<file path="config.mk">
export PLATFORM = ihp-sg13g2
export DESIGN_NAME = spi_ip_sclk_gen
export DESIGN_NICKNAME = d
export VERILOG_FILES = /design/src/rtl/spi_ip_sclk_gen_pkg.sv /design/src/rtl/spi_ip_sclk_prescaler.sv /design/src/rtl/spi_ip_sclk_gen.sv
export SDC_FILE = /design/constraint.sdc
export NUM_CORES = 1
export LEC_CHECK = 0
export BUFFER_PORTS_ARGS = -buffer_cell sg13g2_buf_1
export CELL_PAD_IN_SITES_DETAIL_PLACEMENT = 1
export CELL_PAD_IN_SITES_GLOBAL_PLACEMENT = 1
export CORE_MARGIN = 24
export CORE_UTILIZATION = 46
export DETAILED_ROUTE_END_ITERATION = 10
export PLACE_DENSITY_LB_ADDON = 0.2
export REMOVE_ABC_BUFFERS = 1
export SLEW_MARGIN = 40
export SYNTH_ARGS = -nofsm -noshare
export SYNTH_HDL_FRONTEND = slang
export SYNTH_SLANG_ARGS = --single-unit
</file>
<file path="constraint.sdc">
create_clock -name sclkg_clk_i -period 1.18 [get_ports sclkg_clk_i]
set_input_delay 0.236 -clock sclkg_clk_i [delete_from_list [all_inputs] [get_ports sclkg_clk_i]]
set_output_delay 0.236 -clock sclkg_clk_i [all_outputs]
set_load 0.01 [all_outputs]
</file>
<file path="src/rtl/spi_ip_sclk_gen_pkg.sv">
// Shared constants for the SPI serial-clock generator:
// FSM state encoding and CPHA mode values.
package spi_ip_sclk_gen_pkg;

    localparam logic [1:0] IDLE = 2'd0;
    localparam logic [1:0] RUN  = 2'd1;
    localparam logic [1:0] TAIL = 2'd2;

    localparam logic CPHA_LEAD_SAMPLE = 1'b0;
    localparam logic CPHA_LEAD_SHIFT  = 1'b1;

endpackage

</file>
<file path="src/rtl/spi_ip_sclk_prescaler.sv">
// Half-period counter with enable and synchronous clear.
// Terminal count is combinational so edges line up with the count.
module spi_ip_sclk_prescaler #(
    parameter int DIV_WIDTH = 8
) (
    input  logic                 clk,
    input  logic                 rst_n,
    input  logic                 en,
    input  logic                 clr,
    input  logic [DIV_WIDTH-1:0] half_period,
    output logic                 tc
);

    logic [DIV_WIDTH-1:0] cnt;

    assign tc = (cnt == half_period);

    always_ff @(posedge clk or negedge rst_n) begin
        if (!rst_n) begin
            cnt <= '0;
        end else if (clr) begin
            cnt <= '0;
        end else if (en) begin
            cnt <= tc ? '0 : cnt + 1'b1;
        end
    end

endmodule

</file>
<file path="src/rtl/spi_ip_sclk_gen.sv">
// SPI SCLK generator: burst of N bits, CPOL/CPHA, start/busy/done.
// SPI_IP_SCLK_GEN_GUARD_EN adds a TAIL half-period of CS hold before done.
module spi_ip_sclk_gen
    import spi_ip_sclk_gen_pkg::*;
#(
    parameter int PARAM_DIV_WIDTH  = 8,
    parameter int PARAM_BITS_WIDTH = 5
) (
    input  logic                        sclkg_clk_i,
    input  logic                        sclkg_rst_n_i,
    input  logic                        sclkg_start_i,
    input  logic                        sclkg_stop_i,
    input  logic [PARAM_DIV_WIDTH-1:0]  sclkg_half_period_i,
    input  logic [PARAM_BITS_WIDTH-1:0] sclkg_nbits_i,
    input  logic                        sclkg_cpol_i,
    input  logic                        sclkg_cpha_i,
    output logic                        sclkg_sclk_o,
    output logic                        sclkg_lead_o,
    output logic                        sclkg_trail_o,
    output logic                        sclkg_sample_o,
    output logic                        sclkg_shift_o,
    output logic                        sclkg_busy_o,
    output logic                        sclkg_done_o
);

    logic [1:0]                  state;
    logic [PARAM_DIV_WIDTH-1:0]  hp_q;
    logic [PARAM_BITS_WIDTH-1:0] nb_q;
    logic                        cpol_q;
    logic                        cpha_q;
    logic [PARAM_BITS_WIDTH:0]   ecnt;
    logic                        sclk;
    logic                        tc;
    logic                        edge_en;
    logic                        last;

    spi_ip_sclk_prescaler #(
        .DIV_WIDTH (PARAM_DIV_WIDTH)
    ) u_prescaler (
        .clk         (sclkg_clk_i),
        .rst_n       (sclkg_rst_n_i),
        .en          (state != IDLE),
        .clr         (state == IDLE),
        .half_period (hp_q),
        .tc          (tc)
    );

    // Stop wins over a coincident edge, so it gates every strobe.
    assign edge_en        = (state == RUN) && tc && !sclkg_stop_i;
    assign sclkg_lead_o   = edge_en && !ecnt[0];
    assign sclkg_trail_o  = edge_en && ecnt[0];
    // Final edge number is 2*(nbits+1), i.e. count 2*nbits+1 before increment.
    assign last           = sclkg_trail_o && (ecnt == {nb_q, 1'b1});
    assign sclkg_sample_o = (cpha_q == CPHA_LEAD_SAMPLE) ? sclkg_lead_o : sclkg_trail_o;
    assign sclkg_shift_o  = (cpha_q == CPHA_LEAD_SAMPLE) ? sclkg_trail_o : sclkg_lead_o;
    assign sclkg_busy_o   = (state != IDLE);
    assign sclkg_sclk_o   = sclk;

`ifdef SPI_IP_SCLK_GEN_GUARD_EN
    assign sclkg_done_o = (state == TAIL) && tc && !sclkg_stop_i;
`else
    assign sclkg_done_o = last;
`endif

    always_ff @(posedge sclkg_clk_i or negedge sclkg_rst_n_i) begin
        if (!sclkg_rst_n_i) begin
            state  <= IDLE;
            hp_q   <= '0;
            nb_q   <= '0;
            cpol_q <= 1'b0;
            cpha_q <= 1'b0;
            ecnt   <= '0;
            sclk   <= 1'b0;
        end else begin
            case (state)
                IDLE: begin
                    sclk <= sclkg_cpol_i;
                    if (sclkg_start_i) begin
                        hp_q   <= sclkg_half_period_i;
                        nb_q   <= sclkg_nbits_i;
                        cpol_q <= sclkg_cpol_i;
                        cpha_q <= sclkg_cpha_i;
                        ecnt   <= '0;
                        state  <= RUN;
                    end
                end
                RUN: begin
                    if (sclkg_stop_i) begin
                        sclk  <= cpol_q;
                        state <= IDLE;
                    end else if (tc) begin
                        sclk <= ~sclk;
                        ecnt <= ecnt + 1'b1;
                        if (last) begin
`ifdef SPI_IP_SCLK_GEN_GUARD_EN
                            state <= TAIL;
`else
                            state <= IDLE;
`endif
                        end
                    end
                end
                TAIL: begin
                    sclk <= cpol_q;
                    if (sclkg_stop_i || tc) begin
                        state <= IDLE;
                    end
                end
                default: begin
                    state <= IDLE;
                end
            endcase
        end
    end

endmodule

</file>
==> summary.txt, run 1 <==
Nets: 212
Combinational Power Share: 12.5%
Cell count after synthesis: 133
Final setup violation count: 5
Final worst path period share: 114%
IR drop worst, VDD: 4400 µV
CTS root buffer: buf_4
Worst-Margin Slew: 231 ps
Worst skew pair latency: 220 ps
CTS Sinks: 31
Internal power: 2.05 mW
Final worst setup slack: -162 ps
Fin cells: 192
Area post-placement: 3040 µm²
Min Hold Slack: 207 ps
Clock power frac: 21.3%
Routed Antenna Nets: 0
Max Clock Freq: 0.745 GHz
Power share of the sequential group: 66.2%
Synth Warn #: 1
Via count: 1098
RSZ-0062 raised after global routing: true
Crit path kind: reg2out
Run status: complete, but fails checks
Final hold vios: 0
GR Util All Layers: 5.02%
Number of global-route vias before repair: 1216
CP arrival: 1110 ps
Crit path max fanout: 6
RD Place Congestion: 0.484
Final instance area: 3270 µm²
Placed cell count: 177
DRT Pass-1 Iters: 4
Max-slew violations: 0
Failing checks: setup timing
Layout overhead on the synthesized area: 20.3%
Die X-Extent: 125 µm
Clock transition at path regs: 40 ps
Row Count: 19
Synth area leader: dfrbpq_1
Filler cell count: 350
Top cells by area, synth: dfrbpq_1 (56%), mux2_1 (11%), xor2_1 (9.1%), xnor2_1 (4.3%), nor2_1 (3.2%)
Core area: 5520 µm²
CP max-delay cell: dfrbpq_2
Layout Skew: 4.35 ps
Number of max-cap violations: 0
Die area: 15600 µm²
Initial core utilization: 49.3%
Mapped Avg Cell Area: 20.4 µm²
Yosys top cell area share: 55.8%
Sw Ratio: 18.5%
Synth unique cells: 22
Clock buffer depth: 2
Tapcell count: 0
Crit-path max cell delay: 190 ps
Most frequent cells in the layout: buf_1 (43), dfrbpq_1 (27), xor2_1 (17)
Static leakage: 140 nW
Max-fanout violation count: 0
CTS tree: built
DPL Wire Length: 4070 µm
Die height: 125 µm
Most common cell after layout, fill and taps aside: buf_1
Gr ovfl total: 0
DRC violations left: 0
Diodes inserted: 0
Drt total wl: 5260 µm
Crit end category: output port
Initial antenna violation count: 0
Cell Pwr Density: 768 nW/µm²
Netlist Area Pre-Place: 2720 µm²
Synth Register Bits: 31
First-pass GRT wire length: 8420 µm
Largest net degree at the start of global routing: 9
Switching pwr: 464 µW
Tmin final: 1340 ps
Share of layout cells above drive strength 1: 17.2%
H-tree levels: 3
HP Class: in2reg
Post-DR wirelength/cell: 27.4 µm
Port-buffer cells: 25
Critical Path RT: 940 ps
Crit-path cells: xor2_1 > nor4_2 > nand3_1 > buf_4 > nor2b_1 > buf_2
Initial DRC Count: 55
Slew margin rel.: 90.8%
CTS Buf Count: 9
Seq/Total Area, Yosys: 55.8%
Vias/cell: 5.72
Crit start category: flip-flop
I/O Pins: 26
[final timing paths]
kind / startpoint / to / slack, ps / cells after the start
max: u_prescaler.cnt[5] / sclkg_shift_o / -160 / 6
min: sclkg_nbits_i[0] / nb_q[0] / 210 / 2
max reg2reg: u_prescaler.cnt[5] / ecnt[2] / 10 / 7
min reg2reg: cpol_q / cpol_q / 330 / 1
max in group asynchronous: sclkg_rst_n_i / nb_q[4] / 550 / 2
min in group asynchronous: sclkg_rst_n_i / hp_q[4] / 330 / 1
[power groups by stage]
stage | Clock [mW] | Sequential [mW] | Combinational (mW)
after floorplan | 0 | 1.66 | 0.199
after global placement | 0 | 1.67 | 0.296
after detailed placement | 0 | 1.68 | 0.309
after CTS | 0.544 | 1.66 | 0.318
after global routing | 0.590 | 1.67 | 0.355
final | 0.536 | 1.66 | 0.314
[sequential cells by signal (all words and copies together), names as in the netlist]
name / cells
hp_q: 8
u_prescaler.cnt: 8
ecnt: 6
nb_q: 5
cpha_q: 1
cpol_q: 1
sclkg_sclk_o: 1
state: 1
[cell usage after synthesis, drive strengths merged]
cell,number
mux2,16
a21oi,1
or2,1
and2,3
xor2,17
xnor2,8
nand2b,3
buf,2
nor2,14
nor4,2
nand2,4
nand4,4
dfrbpq,31
nand3,8
a22oi,2
inv,7
nor3,2
nor2b,2
o21ai,5
or3,1
[routing by layer]
metal	vias up	GRT usage, %	routed length, µm
Metal3	19	6.49	1970
Metal1	597	-	-
Metal2	482	14.6	3210
Metal4	0	0	78
Metal5	-	0	0
[metrics by stage]
stage	total power, mW	setup slack [ps]	TNS, ps	util [%]
finish	2.51	-162	-786	59.3
floorplan	1.86	-43.4	-56.6	-
CTS	2.52	-188	-1070	58.8
global route	2.62	-280	-1760	59.3
detailed placement	1.98	-23.6	-51.7	55.2
global placement	1.96	26.9	0	55.2
[cell families after synthesis]
family                 Yosys count  share of synthesized area, %
AND/OR/NAND/NOR                 44                          15.1
flip-flops                      31                          55.8
XOR/XNOR                        25                          13.3
multiplexers                    16                          10.7
buffers and inverters            9                          2.20
AO/OA/AOI/OAI                    8                          2.80
[worst max-delay path, delay by kind of cell (launching register included)]
family | cells | cell delay, ps
and+or+nand+nor | 3 | 380
buffers and inverters | 2 | 210
DFF | 1 | 190
xor gates and xnor gates | 1 | 110
[repair_timing]
item | CTS | global route
setup buffers | 6 | 4
hold endpoints to repair | 0 | 0
hold buffers | 0 | 0
resized for setup | 9 | 8
endpoints found under the setup margin | 11 | 19
pin swaps | 4 | 7
[area by class of cell]
| type | instances | area (µm²) | share of cell area [%] |
|---|---|---|---|
| clock buffers | 9 | 131 | 3.99 |
| clock inverters | 1 | 5.44 | 0.166 |
| inverters | 7 | 38.1 | 1.16 |
| multi-input cells | 93 | 1180 | 35.9 |
| flip-flops and latches | 31 | 1530 | 46.6 |
| repair buffers | 51 | 396 | 12.1 |
Power figures use the tool's default switching activity.
==> inputs of run 2 (changes only) <==
--- a/config.mk
+++ b/config.mk
@@ -5,15 +5,14 @@
 export SDC_FILE = /design/constraint.sdc
 export NUM_CORES = 1
 export LEC_CHECK = 0
-export BUFFER_PORTS_ARGS = -buffer_cell sg13g2_buf_1
 export CELL_PAD_IN_SITES_DETAIL_PLACEMENT = 1
 export CELL_PAD_IN_SITES_GLOBAL_PLACEMENT = 1
 export CORE_MARGIN = 24
-export CORE_UTILIZATION = 46
+export CORE_UTILIZATION = 50
 export DETAILED_ROUTE_END_ITERATION = 10
+export DONT_BUFFER_PORTS = 1
 export PLACE_DENSITY_LB_ADDON = 0.2
 export REMOVE_ABC_BUFFERS = 1
-export SLEW_MARGIN = 40
 export SYNTH_ARGS = -nofsm -noshare
 export SYNTH_HDL_FRONTEND = slang
 export SYNTH_SLANG_ARGS = --single-unit
==> run 2 against run 1 <==
  * The flow still finishes with violations (setup timing)
  * Clock skew fell by 0.83 ps
  * Maximum frequency fell by 1.4%
  * Sequential share of layout area rose by 2.3 points
  * Combinational power fell by 7.6%
  * Setup slack got worse by 19 ps
  * Die area fell by 5.0%
  * Worst hold slack got worse by 93 ps
  * Clock power fell by 3.7%
  * Non-clock buffer count fell by 24
  * Clock-buffer cell count did not move
  * Highest routed layer unchanged
==> summary.txt, run 2 (synthesis gave the netlist of run 1 again) <==
Clock power frac: 20.8%
CTS Sinks: 31
Final worst path period share: 115%
Hold buffer count at cts: 0
CP max-delay cell: dfrbpq_2
Pre-CTS setup slack: 14.9 ps
First-pass GRT wire length: 8110 µm
Vias/cell: 6.31
Drt total wl: 5220 µm
Largest net degree at the start of global routing: 32
Power share of the sequential group: 67.5%
Final hold vios: 0
Crit path kind: reg2out
Clock buffer depth: 2
Max Clock Freq: 0.735 GHz
I/O Pins: 26
Number of global-route vias before repair: 1191
Cell Pwr Density: 791 nW/µm²
IR drop worst, VDD: 7940 µV
RSZ-0062 raised after global routing: true
Post-DR wirelength/cell: 31.1 µm
Critical Path RT: 940 ps
Initial antenna violation count: 0
Die height: 122 µm
Final setup violation count: 6
Port-buffer cells: 0
Row Count: 18
Layout overhead on the synthesized area: 15.3%
Initial DRC Count: 89
TNS Setup: -848 ps
Nets: 188
Crit-path cells: xor2_1 > nor4_2 > nand3_1 > buf_4 > buf_8 > nor2_2
Crit-path max cell delay: 190 ps
Most common cell after layout, fill and taps aside: dfrbpq_1
Share of layout cells above drive strength 1: 26.2%
Static leakage: 120 nW
Worst-Margin Slew: 190 ps
Combinational Power Share: 11.7%
Min Hold Slack: 115 ps
Final worst setup slack: -181 ps
Die X-Extent: 122 µm
Crit end category: output port
DRT Pass-1 Iters: 4
Number of max-cap violations: 0
Die area: 14800 µm²
CTS tree: built
Max-fanout violation count: 0
Failing checks: setup timing
Crit start category: flip-flop
DPL Wire Length: 3840 µm
Switching pwr: 433 µW
H-tree levels: 3
Max-slew violations: 0
Critical path buffers and inverters: 2
Worst skew pair latency: 220 ps
Core area: 5000 µm²
Initial core utilization: 54.4%
Crit path max fanout: 7
Clock transition at path regs: 40 ps
Internal power: 2.05 mW
Top delay family on crit path: simple AND/OR/NAND/NOR gates
CTS Buf Count: 9
Slew margin rel.: 92.4%
Sw Ratio: 17.5%
CTS root buffer: buf_4
Via count: 1060
Run status: complete, but fails checks
Gr ovfl total: 0
RD Place Congestion: 0.467
Overall Power: 2.48 mW
DRC violations left: 0
Tmin final: 1360 ps
GR Util All Layers: 5.24%
Diodes inserted: 0
Layout Skew: 3.52 ps
CP arrival: 1120 ps
Tapcell count: 0
Routed Antenna Nets: 0
Most frequent cells in the layout: dfrbpq_1 (22), buf_1 (18), xor2_1 (17)
HP Class: in2async
Top flop regs: hp_q x8, u_prescaler.cnt x8, ecnt x6
run 2: changes by cell type in the layout (fill, tap and decap cells not counted):
cell,previous run,this run
and2_1,3,2
nor2_2,5,10
nor3_2,2,1
nor2_1,9,4
dfrbpq_2,4,9
buf_1,43,18
buf_8,0,1
and2_2,0,1
dfrbpq_1,27,22
nor3_1,0,1
run 2: final cells by class:
type | instances | area [µm²]
fillers | 297 | 1860
flip-flops and latches | 31 | 1530
multi-input cells | 93 | 1190
repair buffers | 27 | 238
clock buffers | 9 | 131
inverters | 7 | 38.1
clock inverters | 1 | 5.44
run 2: power groups by stage:
| stage | logic (mW) | clock network (mW) | registers [mW] |
|---|---|---|---|
| after detailed placement | 0.269 | 0 | 1.68 |
| after global placement | 0.250 | 0 | 1.67 |
| final | 0.290 | 0.516 | 1.67 |
| after global routing | 0.321 | 0.563 | 1.69 |
| after floorplan | 0.199 | 0 | 1.66 |
| after CTS | 0.273 | 0.526 | 1.67 |
run 2: repair_timing:
action | in CTS | in global routing
resized for setup | 6 | 19
hold endpoints to repair | 0 | 0
setup endpoints to repair | 5 | 18
pin swaps | 4 | 16
setup buffers | 4 | 7
run 2: per-layer routing:
| layer | wire, µm | GRT usage (%) |
|---|---|---|
| Metal2 | 3180 | 14.2 |
| Metal3 | 1950 | 7.47 |
| Metal4 | 84 | 0.162 |
| Metal5 | 0 | 0 |
run 2: worst paths after layout:
| kind | from | end | slack [ps] | cells after the start |
|---|---|---|---|---|
| max | hp_q[6] | sclkg_lead_o | -180 | 6 |
| min | sclkg_rst_n_i | hp_q[6] | 110 | 0 |
| max reg2reg | hp_q[6] | ecnt[5] | -10 | 7 |
| min reg2reg | cpol_q | cpol_q | 330 | 1 |
| max in group asynchronous | sclkg_rst_n_i | ecnt[2] | 1030 | 0 |
| min in group sclkg_clk_i | sclkg_half_period_i[0] | hp_q[0] | 150 | 1 |
run 2: metrics by stage:
stage	util, %	cell area, µm²	instances
3_5_place_dp	56.8	2840	148
2_1_floorplan	-	2700	131
6_report	62.7	3140	168
5_1_grt	62.7	3140	168
3_3_place_gp	56.8	2840	148
4_1_cts	60.5	3020	162
==> inputs of run 3 (changes only) <==
==> constraint.sdc (replaced) <==
create_clock -name sclkg_clk_i -period 1.18 [get_ports sclkg_clk_i]
set_input_delay 0.236 -clock sclkg_clk_i [delete_from_list [all_inputs] [get_ports sclkg_clk_i]]
set_output_delay 0.236 -clock sclkg_clk_i [all_outputs]
set_load 0.005 [all_outputs]
==> run 3 against run 2 <==
  * The flow still finishes with violations (setup timing)
  * Clock-buffer cell count is the same
  * Combinational power decreased by 11%
  * Design area decreased by 2.8%
  * Critical path depth unchanged
  * Critical endpoint is now sclkg_trail_o
==> summary.txt, run 3 (synthesis gave the netlist of run 1 again) <==
CP max-delay cell: dfrbpq_2
Layout Skew: 3.43 ps
Die X-Extent: 122 µm
Final hold vios: 0
TNS Setup: -485 ps
Metal3 routed wirelength: 1850 µm
Max-fanout violation count: 0
Most common cell after layout, fill and taps aside: dfrbpq_1
DPL Wire Length: 3440 µm
Run status: complete, but fails checks
Port-buffer cells: 0
Number of max-cap violations: 0
Wire length on Metal2: 2750 µm
Fin cells: 161
HP Class: in2async
I/O Pins: 26
Cell Pwr Density: 802 nW/µm²
Tapcell count: 0
Crit-path cells: xor2_1 > nor4_2 > nand3_1 > buf_4 > nor2_2 > buf_2
H-tree levels: 3
Layout overhead on the synthesized area: 12.1%
Nets: 181
Placed cell count: 143
Final instance area: 3050 µm²
Most frequent cells in the layout: dfrbpq_1 (27), xor2_1 (17), mux2_1 (16)
Post-DR wirelength/cell: 28.9 µm
Initial core utilization: 54.4%
Final worst path period share: 109%
CP arrival: 1050 ps
DRC violations left: 0
Worst skew pair latency: 210 ps
Routed Antenna Nets: 0
Crit-path max cell delay: 200 ps
Max Clock Freq: 0.777 GHz
Post-layout util: 61.0%
Min Hold Slack: 122 ps
Diodes inserted: 0
Critical path buffers and inverters: 2
Clock transition at path regs: 40 ps
Top flop regs: hp_q x8, u_prescaler.cnt x8, ecnt x6
CTS Sinks: 31
Initial DRC Count: 80
DRT Pass-1 Iters: 4
Core area: 5000 µm²
Critical Path RT: 940 ps
RSZ-0062 raised after global routing: true
Metal4 Wirelength: 53 µm
CTS tree: built
Tmin final: 1290 ps
Die area: 14800 µm²
Static leakage: 122 nW
Via count: 1002
Crit path max fanout: 7
Row Count: 18
Largest net degree at the start of global routing: 32
Gr ovfl total: 0
Crit end category: output port
Failing checks: setup timing
Clock buffer depth: 2
Vias/cell: 6.22
Crit start category: flip-flop
Slew margin rel.: 91.0%
Final worst setup slack: -108 ps
Max-slew violations: 0
GR Util All Layers: 4.84%
Initial antenna violation count: 0
CTS root buffer: buf_4
RD Place Congestion: 0.466
Hold buffer count at cts: 0
CTS Buf Count: 9
Worst-Margin Slew: 224 ps
Area post-placement: 2800 µm²
Crit path kind: reg2out
IR drop worst, VDD: 7650 µV
First-pass GRT wire length: 7450 µm
Share of layout cells above drive strength 1: 18.0%
Top delay family on crit path: simple AND/OR/NAND/NOR gates
Number of global-route vias before repair: 1115
Die height: 122 µm
Drt total wl: 4650 µm
Final setup violation count: 7
## run 3: cell types whose count changed in the layout (fill, tap and decap cells not counted)
| cell | previous run | this run |
|---|---|---|
| nand2b_2 | 1 | 0 |
| dfrbpq_2 | 9 | 4 |
| nor3_2 | 1 | 2 |
| and2_1 | 2 | 3 |
| nor2_1 | 4 | 10 |
| buf_1 | 18 | 14 |
| nand2b_1 | 2 | 3 |
| nor3_1 | 1 | 0 |
| dfrbpq_1 | 22 | 27 |
| nor2_2 | 10 | 4 |
| buf_2 | 6 | 3 |
| and2_2 | 1 | 0 |
## run 3: final timing paths
kind | startpoint | to | slack, ps | cells after the start
max reg2reg | u_prescaler.cnt[5] | ecnt[1] | -60 | 9
min | sclkg_rst_n_i | u_prescaler.cnt[5] | 120 | 0
min in group sclkg_clk_i | sclkg_half_period_i[5] | hp_q[5] | 150 | 1
max | u_prescaler.cnt[5] | sclkg_trail_o | -110 | 6
min reg2reg | hp_q[5] | hp_q[5] | 330 | 1
max in group asynchronous | sclkg_rst_n_i | nb_q[0] | 1030 | 0
## run 3: power breakdown
part	switching, mW	total (mW)	internal [mW]
logic	0.109	0.259	0.150
clock network	0.238	0.519	0.281
registers	0.0662	1.67	1.60
total	0.413	2.45	2.03
## run 3: per-stage QoR
stage,worst slack [ps],total power [mW]
6_report,-108,2.45
5_1_grt,-229,2.54
4_1_cts,-137,2.46
3_5_place_dp,52.2,1.93
3_3_place_gp,58.1,1.92
2_1_floorplan,-12.4,1.86
## run 3: area by class of cell
cell class	count	area [µm²]
fillers	310	1950
flip-flops and latches	31	1530
multi-input cells	93	1170
repair buffers	20	181
clock buffers	9	131
inverters	7	38.1
clock inverters	1	5.44
## run 3: repair_timing
action,in CTS,in global routing
endpoints found under the setup margin,5,18
resized for setup,7,6
pin swaps,5,4
hold endpoints to repair,0,0
setup buffers,9,1
## run 3: metal layers
layer / up-vias / GRT usage [%] / share of wire, %
Metal5: - / 0 / 0
Metal4: 0 / 0 / 1.1
Metal3: 13 / 6.94 / 40
Metal2: 459 / 13.2 / 59
Metal1: 530 / - / -
